File: src/rtl/bip2_ctrl_fsm_if.sv
// Control-unit bus of the BIP-2 core: ROM opcode, run and status flags in,
// every datapath strobe out. The slave side is the control FSM.
interface bip2_ctrl_fsm_if #(
  parameter int OPW    = 5,
  parameter int SELA   = 2,
  parameter int ALUOPW = 3
);
  logic              run_i;
  logic [OPW-1:0]    opcode_i;
  logic              z_flag_i;
  logic              n_flag_i;
  logic              ir_wr_o;
  logic              pc_wr_o;
  logic              pc_sel_o;
  logic [SELA-1:0]   sela_o;
  logic              selb_o;
  logic [ALUOPW-1:0] op_ula_o;
  logic              wr_acc_o;
  logic              wr_status_o;
  logic              wr_ram_o;
  logic              halted_o;
  logic              illegal_o;
  logic [2:0]        state_o;

  modport master (
    output run_i, opcode_i, z_flag_i, n_flag_i,
    input  ir_wr_o, pc_wr_o, pc_sel_o, sela_o, selb_o, op_ula_o,
           wr_acc_o, wr_status_o, wr_ram_o, halted_o, illegal_o, state_o
  );

  modport slave (
    input  run_i, opcode_i, z_flag_i, n_flag_i,
    output ir_wr_o, pc_wr_o, pc_sel_o, sela_o, selb_o, op_ula_o,
           wr_acc_o, wr_status_o, wr_ram_o, halted_o, illegal_o, state_o
  );
endinterface

File: src/rtl/bip2_ctrl_fsm.sv
// BIP-2 multicycle control unit: FETCH/DECODE/EXEC/WB sequencing with Moore
// strobes decoded from the state and the opcode latched at FETCH.
module bip2_ctrl_fsm #(
  parameter int OPW    = 5,
  parameter int SELA   = 2,
  parameter int ALUOPW = 3
) (
  input  logic           clk_i,
  input  logic           rst_n_i,
  bip2_ctrl_fsm_if.slave bus
);

  typedef enum logic [2:0] {
    S_RST    = 3'd0,
    S_FETCH  = 3'd1,
    S_DECODE = 3'd2,
    S_EXEC   = 3'd3,
    S_WB     = 3'd4,
    S_HALT   = 3'd5
  } state_t;

  localparam logic [OPW-1:0] OP_HLT  = OPW'(0);
  localparam logic [OPW-1:0] OP_STO  = OPW'(1);
  localparam logic [OPW-1:0] OP_LD   = OPW'(2);
  localparam logic [OPW-1:0] OP_LDI  = OPW'(3);
  localparam logic [OPW-1:0] OP_ADD  = OPW'(4);
  localparam logic [OPW-1:0] OP_ADDI = OPW'(5);
  localparam logic [OPW-1:0] OP_SUB  = OPW'(6);
  localparam logic [OPW-1:0] OP_SUBI = OPW'(7);
  localparam logic [OPW-1:0] OP_BEQ  = OPW'(8);
  localparam logic [OPW-1:0] OP_BNE  = OPW'(9);
  localparam logic [OPW-1:0] OP_BGT  = OPW'(10);
  localparam logic [OPW-1:0] OP_BGE  = OPW'(11);
  localparam logic [OPW-1:0] OP_BLT  = OPW'(12);
  localparam logic [OPW-1:0] OP_BLE  = OPW'(13);
  localparam logic [OPW-1:0] OP_JMP  = OPW'(14);
  localparam logic [OPW-1:0] OP_FIRST_ILLEGAL = OPW'(15);

  state_t            r_state;
  state_t            w_next_state;
  logic [OPW-1:0]    r_op_q;
  logic              w_ir_load;
  logic [SELA-1:0]   w_sela;
  logic              w_selb;
  logic [ALUOPW-1:0] w_op_ula;
  logic              w_acc_op;
  logic              w_status_op;
  logic              w_branch_taken;
  logic              w_illegal_op;

  always_ff @(posedge clk_i or negedge rst_n_i) begin
    if (!rst_n_i) begin
      r_state <= S_RST;
      r_op_q  <= '0;
    end else begin
      // NOTE: non-blocking so every register samples pre-edge values regardless of statement order.
      r_state <= w_next_state;
      if (w_ir_load) r_op_q <= bus.opcode_i;
    end
  end

  // Opcode decode; branch conditions read the live flags because they only matter in WB.
  always_comb begin
    w_sela         = '0;
    w_selb         = 1'b0;
    w_op_ula       = '0;
    w_acc_op       = 1'b0;
    w_status_op    = 1'b0;
    w_branch_taken = 1'b0;
    w_illegal_op   = (r_op_q >= OP_FIRST_ILLEGAL);
    case (r_op_q)
      OP_LD:   w_acc_op = 1'b1;
      OP_LDI:  begin w_acc_op = 1'b1; w_sela = SELA'(1); end
      OP_ADD:  begin w_acc_op = 1'b1; w_status_op = 1'b1; w_sela = SELA'(2); end
      OP_ADDI: begin w_acc_op = 1'b1; w_status_op = 1'b1; w_sela = SELA'(2); w_selb = 1'b1; end
      OP_SUB:  begin
        w_acc_op = 1'b1; w_status_op = 1'b1; w_sela = SELA'(2); w_op_ula = ALUOPW'(1);
      end
      OP_SUBI: begin
        w_acc_op = 1'b1; w_status_op = 1'b1; w_sela = SELA'(2); w_op_ula = ALUOPW'(1);
        w_selb   = 1'b1;
      end
      OP_BEQ:  w_branch_taken = bus.z_flag_i;
      OP_BNE:  w_branch_taken = !bus.z_flag_i;
      OP_BGT:  w_branch_taken = !bus.z_flag_i && !bus.n_flag_i;
      OP_BGE:  w_branch_taken = !bus.n_flag_i;
      OP_BLT:  w_branch_taken = bus.n_flag_i;
      OP_BLE:  w_branch_taken = bus.n_flag_i || bus.z_flag_i;
      OP_JMP:  w_branch_taken = 1'b1;
      default: ;
    endcase
  end

  always_comb begin
    // NOTE: every output gets a default first so no path through the case can infer a latch.
    w_next_state    = r_state;
    w_ir_load       = 1'b0;
    bus.ir_wr_o     = 1'b0;
    bus.pc_wr_o     = 1'b0;
    bus.pc_sel_o    = 1'b0;
    bus.sela_o      = '0;
    bus.selb_o      = 1'b0;
    bus.op_ula_o    = '0;
    bus.wr_acc_o    = 1'b0;
    bus.wr_status_o = 1'b0;
    bus.wr_ram_o    = 1'b0;
    bus.halted_o    = 1'b0;
    bus.illegal_o   = 1'b0;
    // Datapath selects are held stable from DECODE through WB.
    if (r_state == S_DECODE || r_state == S_EXEC || r_state == S_WB) begin
      bus.sela_o   = w_sela;
      bus.selb_o   = w_selb;
      bus.op_ula_o = w_op_ula;
    end
    case (r_state)
      S_RST:   w_next_state = S_FETCH;
      S_FETCH: begin
        if (bus.run_i) begin
          w_ir_load    = 1'b1;
          bus.ir_wr_o  = 1'b1;
          w_next_state = S_DECODE;
        end
      end
      S_DECODE: begin
        if (r_op_q == OP_HLT) begin
          w_next_state = S_HALT;
        end else begin
          bus.illegal_o = w_illegal_op;
          w_next_state  = S_EXEC;
        end
      end
      S_EXEC: begin
        bus.wr_ram_o = (r_op_q == OP_STO);
        w_next_state = S_WB;
      end
      S_WB: begin
        bus.pc_wr_o     = 1'b1;
        bus.wr_acc_o    = w_acc_op;
        bus.wr_status_o = w_status_op;
        bus.pc_sel_o    = w_branch_taken;
        w_next_state    = S_FETCH;
      end
      S_HALT:  bus.halted_o = 1'b1;
      default: w_next_state = S_RST;
    endcase
  end

  assign bus.state_o = r_state;

endmodule
File: src/flat_wrapper.sv
// flat-port wrapper written by rule: the top's interface ports become plain ports
module bip2_ctrl_fsm_flat 
#(
  parameter int OPW    = 5,
  parameter int SELA   = 2,
  parameter int ALUOPW = 3
)
  (clk_i, rst_n_i, bus_run_i, bus_opcode_i, bus_z_flag_i, bus_n_flag_i, bus_ir_wr_o, bus_pc_wr_o, bus_pc_sel_o, bus_sela_o, bus_selb_o, bus_op_ula_o, bus_wr_acc_o, bus_wr_status_o, bus_wr_ram_o, bus_halted_o, bus_illegal_o, bus_state_o);
  bip2_ctrl_fsm_if #(.OPW(OPW), .SELA(SELA), .ALUOPW(ALUOPW)) bus_i ();
  input  logic clk_i;
  input  logic rst_n_i;
  input wire logic [$bits(bus_i.run_i)-1:0] bus_run_i;
  input wire logic [$bits(bus_i.opcode_i)-1:0] bus_opcode_i;
  input wire logic [$bits(bus_i.z_flag_i)-1:0] bus_z_flag_i;
  input wire logic [$bits(bus_i.n_flag_i)-1:0] bus_n_flag_i;
  output wire logic [$bits(bus_i.ir_wr_o)-1:0] bus_ir_wr_o;
  output wire logic [$bits(bus_i.pc_wr_o)-1:0] bus_pc_wr_o;
  output wire logic [$bits(bus_i.pc_sel_o)-1:0] bus_pc_sel_o;
  output wire logic [$bits(bus_i.sela_o)-1:0] bus_sela_o;
  output wire logic [$bits(bus_i.selb_o)-1:0] bus_selb_o;
  output wire logic [$bits(bus_i.op_ula_o)-1:0] bus_op_ula_o;
  output wire logic [$bits(bus_i.wr_acc_o)-1:0] bus_wr_acc_o;
  output wire logic [$bits(bus_i.wr_status_o)-1:0] bus_wr_status_o;
  output wire logic [$bits(bus_i.wr_ram_o)-1:0] bus_wr_ram_o;
  output wire logic [$bits(bus_i.halted_o)-1:0] bus_halted_o;
  output wire logic [$bits(bus_i.illegal_o)-1:0] bus_illegal_o;
  output wire logic [$bits(bus_i.state_o)-1:0] bus_state_o;
  assign bus_i.run_i = bus_run_i;
  assign bus_i.opcode_i = bus_opcode_i;
  assign bus_i.z_flag_i = bus_z_flag_i;
  assign bus_i.n_flag_i = bus_n_flag_i;
  assign bus_ir_wr_o = bus_i.ir_wr_o;
  assign bus_pc_wr_o = bus_i.pc_wr_o;
  assign bus_pc_sel_o = bus_i.pc_sel_o;
  assign bus_sela_o = bus_i.sela_o;
  assign bus_selb_o = bus_i.selb_o;
  assign bus_op_ula_o = bus_i.op_ula_o;
  assign bus_wr_acc_o = bus_i.wr_acc_o;
  assign bus_wr_status_o = bus_i.wr_status_o;
  assign bus_wr_ram_o = bus_i.wr_ram_o;
  assign bus_halted_o = bus_i.halted_o;
  assign bus_illegal_o = bus_i.illegal_o;
  assign bus_state_o = bus_i.state_o;
  bip2_ctrl_fsm #(.OPW(OPW), .SELA(SELA), .ALUOPW(ALUOPW)) u_core (.clk_i(clk_i), .rst_n_i(rst_n_i), .bus(bus_i));
endmodule
File: config.mk
export PLATFORM = ihp-sg13g2
export DESIGN_NAME = bip2_ctrl_fsm_flat
export DESIGN_NICKNAME = d
export VERILOG_FILES = /design/src/rtl/bip2_ctrl_fsm_if.sv /design/src/rtl/bip2_ctrl_fsm.sv /design/src/flat_wrapper.sv
export SDC_FILE = /design/constraint.sdc
export NUM_CORES = 1
export LEC_CHECK = 0
export ABC_AREA = 1
export BUFFER_PORTS_ARGS = -buffer_cell sg13g2_buf_2
export CAP_MARGIN = 20
export CORE_AREA = 25 25 88 91
export DETAILED_ROUTE_END_ITERATION = 8
export DIE_AREA = 0 0 113 116
export PLACE_DENSITY_LB_ADDON = 0.1
export REMOVE_ABC_BUFFERS = 1
export SLEW_MARGIN = 20
export SYNTH_ARGS = -nofsm -noshare
export SYNTH_HDL_FRONTEND = slang
export SYNTH_SLANG_ARGS = --single-unit
File: constraint.sdc
create_clock -name clk_i -period 1.21 [get_ports clk_i]
set_clock_uncertainty 0.2 [all_clocks]
set_input_delay 0.242 -clock clk_i [delete_from_list [all_inputs] [get_ports clk_i]]
set_output_delay 0.242 -clock clk_i [all_outputs]
set_load 0.02 [all_outputs]
==> impl_metrics.json <==
{
  "outcome": "complete, but fails checks",
  "failing_checks": "negative setup slack",
  "clkLatencyLatePin_ps": 150,
  "floorplan.rows": 17,
  "timing.critical_path.fanout_max": 3,
  "worstSetupPathType": "register to output pin",
  "crit_path_max_incr_delay_ps": 200,
  "fmax_ghz": 0.7307,
  "full_die_area_mm2": 0.01311,
  "place_congestion": 0.5096,
  "cp.required_ps": 770,
  "routedWlPerCell_um": 22.35,
  "drc": 0,
  "crit_slowest_cell": "sg13g2_dfrbpq_2",
  "final_util_pct": 35.52,
  "diodes": 0,
  "synth_flop_cell": "sg13g2_dfrbpq_1",
  "layout_setup_ws_ps": -158.5,
  "tapcell.inserted": 0,
  "nNetsFinal": 128,
  "setup_tns_final_ps": -775.4,
  "globalRouteTotalUtil_pct": 2.810,
  "place.detailed.instances": 107,
  "yosys.area.top_type_share_pct": 41.94,
  "yosys_warnings": 1,
  "total_length_of_routed_metal4_wires_um": 81,
  "core-area_mm2": 0.004010,
  "fin_total_pwr_mw": 1.386,
  "max-clock-path-buffers": 2,
  "port-buffer-count": 24,
  "whs_endpoint": "u_core.r_op_q[1]",
  "dr.pass1.iters": 4,
  "timing.critical_path.cells": "inv_1 > nor2_1 > nor2_1 > nand3b_1 > buf_1 > inv_1 > buf_2",
  "pin_count": 27,
  "grt_setup_unrepaired": "yes",
  "detail_route_metal3_wl_mm": 1.233,
  "area_growth_syn_to_layout_pct": 52.43,
  "timing.final.setup_violations": 9,
  "relSlewSlack_pct": 95.14,
  "globalRoute.totalOverflow": 0,
  "clk_pin_slew_worst_paths_ps": 50,
  "cts-root-buf": "sg13g2_buf_2",
  "worst_pin_slew_ps": 121.8,
  "grt_first_pass_wirelength_mm": 3.952,
  "preCtsSetupSlack_ps": -34.15,
  "cts.sink_count": 8,
  "tritoncts": "done",
  "synth_sequential_area_ratio_pct": 41.94,
  "floorplan.die.height_um": 116,
  "dp_hpwl_mm": 2.152,
  "most_area_consuming_cells_after_synthesis": "sg13g2_dfrbpq_1, sg13g2_nor2_1, sg13g2_nand2_1, sg13g2_inv_1, sg13g2_a21oi_1",
  "final-max-slew-violation-count": 0,
  "syn_area_um2": 934.4,
  "worst_r2r_endpoint": "u_core.r_op_q[4]",
  "timing.final.crit_share_pct": 113.1,
  "wirelength_mm": 2.593,
  "arrival_ps": 930,
  "htreeDepth": 1,
  "hold_path_depth": 3,
  "filler_cell_count": 285,
  "ys_seq_elements": 8,
  "drv_fanout": 0,
  "detail_route.wirelength.metal2_mm": 1.278,
  "die_x_um": 113,
  "post-synth-top-area-cell": "sg13g2_dfrbpq_1",
  "start_util_pct": 23.30,
  "worst_hold_startpoint": "bus_opcode_i[1]",
  "synth_cell_types": 22,
  "post_synth_inst_count": 73,
  "fin_crit_ps": 1368,
  "vias_in_the_first_global_route": 640,
  "worst-r2r-cell-count": 6,
  "pin_count_of_the_biggest_net_entering_global_routing": 9,
  "number_of_antenna_violations_at_the_first_check_in_global_routing": 0,
  "rr_startpoint": "u_core.bus.state_o[2]",
  "synthesis.area_per_instance_um2": 12.80,
  "min-delay-path-class": "input port to register",
  "route.vias.total": 576,
  "worst_setup_path_start_kind": "register",
  "drive_above_1_share_pct": 43.10,
  "leakagePower_nw": 166.6,
  "antenna_left": 0,
  "critical_path.endpoint_type": "output pin",
  "largest_voltage_drop_on_the_vdd_net_mv": 6.839,
  "finish.cell_count_without_fillers": 116,
  "synth_cell_count_leaders": "sg13g2_inv_1, sg13g2_nor2_1, sg13g2_nand2_1, sg13g2_dfrbpq_1, sg13g2_a21oi_1",
  "cts_buffers": 3,
  "timing.final.hold_violations": 0,
  "drt-initial-drc-count": 32,
  "via_density": 4.966,
  "total_power_per_unit_cell_area_mw_per_mm2": 973.4,
  "maxCapViolCount": 0,
  "reg2reg_setup_slack_ps": 80
}
-- worst max-delay path by stage --
stage                                from              end  slack (ps)
finish              u_core.bus.state_o[1]    bus_sela_o[1]        -160
global route        u_core.bus.state_o[1]  bus_op_ula_o[0]        -230
CTS                 u_core.bus.state_o[1]  bus_op_ula_o[0]        -180
detailed placement  u_core.bus.state_o[2]  bus_op_ula_o[0]         -30
global placement    u_core.bus.state_o[2]       bus_selb_o         -30
floorplan           u_core.bus.state_o[2]  bus_op_ula_o[0]        -110
-- worst max-delay path: cells and delay by family, from the launching register on --
family | cells | cell delay (ps)
AND/OR/NAND/NOR | 3 | 310
flip-flops | 1 | 200
buffers and inverters | 4 | 250
-- metrics by stage --
stage          cell area [um2]  hold slack, ps
3_3_place_gp              1227           169.3
3_5_place_dp              1227           164.1
5_1_grt                   1424           62.63
6_report                  1424           64.14
4_1_cts                   1334           60.71
2_1_floorplan            927.2           118.2
-- flip-flops by register name, indices dropped and copies added (netlist names) --
signal              flops
u_core.r_op_q           5
u_core.bus.state_o      3
-- cells in the final DEF, fill, tap and decap left out, drive strengths merged, types with 2 or more instances in the layout --
| master | count |
|---|---|
| nor2b | 2 |
| nor2 | 13 |
| inv | 14 |
| a21oi | 6 |
| nand3 | 5 |
| nor3 | 4 |
| tielo | 2 |
| dfrbpq | 8 |
| nand2 | 11 |
| mux2 | 2 |
| buf | 44 |
-- kinds of logic after synthesis --
| logic type | synth area share (%) |
|---|---|
| AOI/OAI and AO/OA | 8.155 |
| buffers and inverters | 10.49 |
| DFF | 41.94 |
| muxes | 3.883 |
| other | 0.7767 |
| and+or+nand+nor | 34.76 |
-- timing repair --
item | 4_1_cts | 5_1_grt
resized for setup | 8 | 14
pin swaps | 1 | 1
cloned | 0 | 0
endpoints found under the setup margin | 11 | 13
hold buffers | 0 | 0
setup buffers | 5 | 3
-- routing by layer --
metal	track usage [%]	share of wire, %	vias up
Metal1	-	-	319
Metal2	6.927	49	247
Metal5	0	0	-
Metal4	0	3.1	0
Metal3	4.535	48	10
-- cell type report --
type	count	area, um2	area share (%)
clock buffers	3	27.22	1.911
inverters	14	97.98	6.879
multi-input cells	48	479.0	33.63
flip-flops and latches	8	402.8	28.28
tie cells	2	14.52	1.019
repair buffers	41	402.8	28.28
-- power by group --
| part | internal, mW | switching [mW] |
|---|---|---|
| clock | 0.0490 | 0.0551 |
| combinational | 0.315 | 0.355 |
| sequential | 0.533 | 0.0789 |
| total | 0.898 | 0.489 |
(Power assumes the default switching activity.)
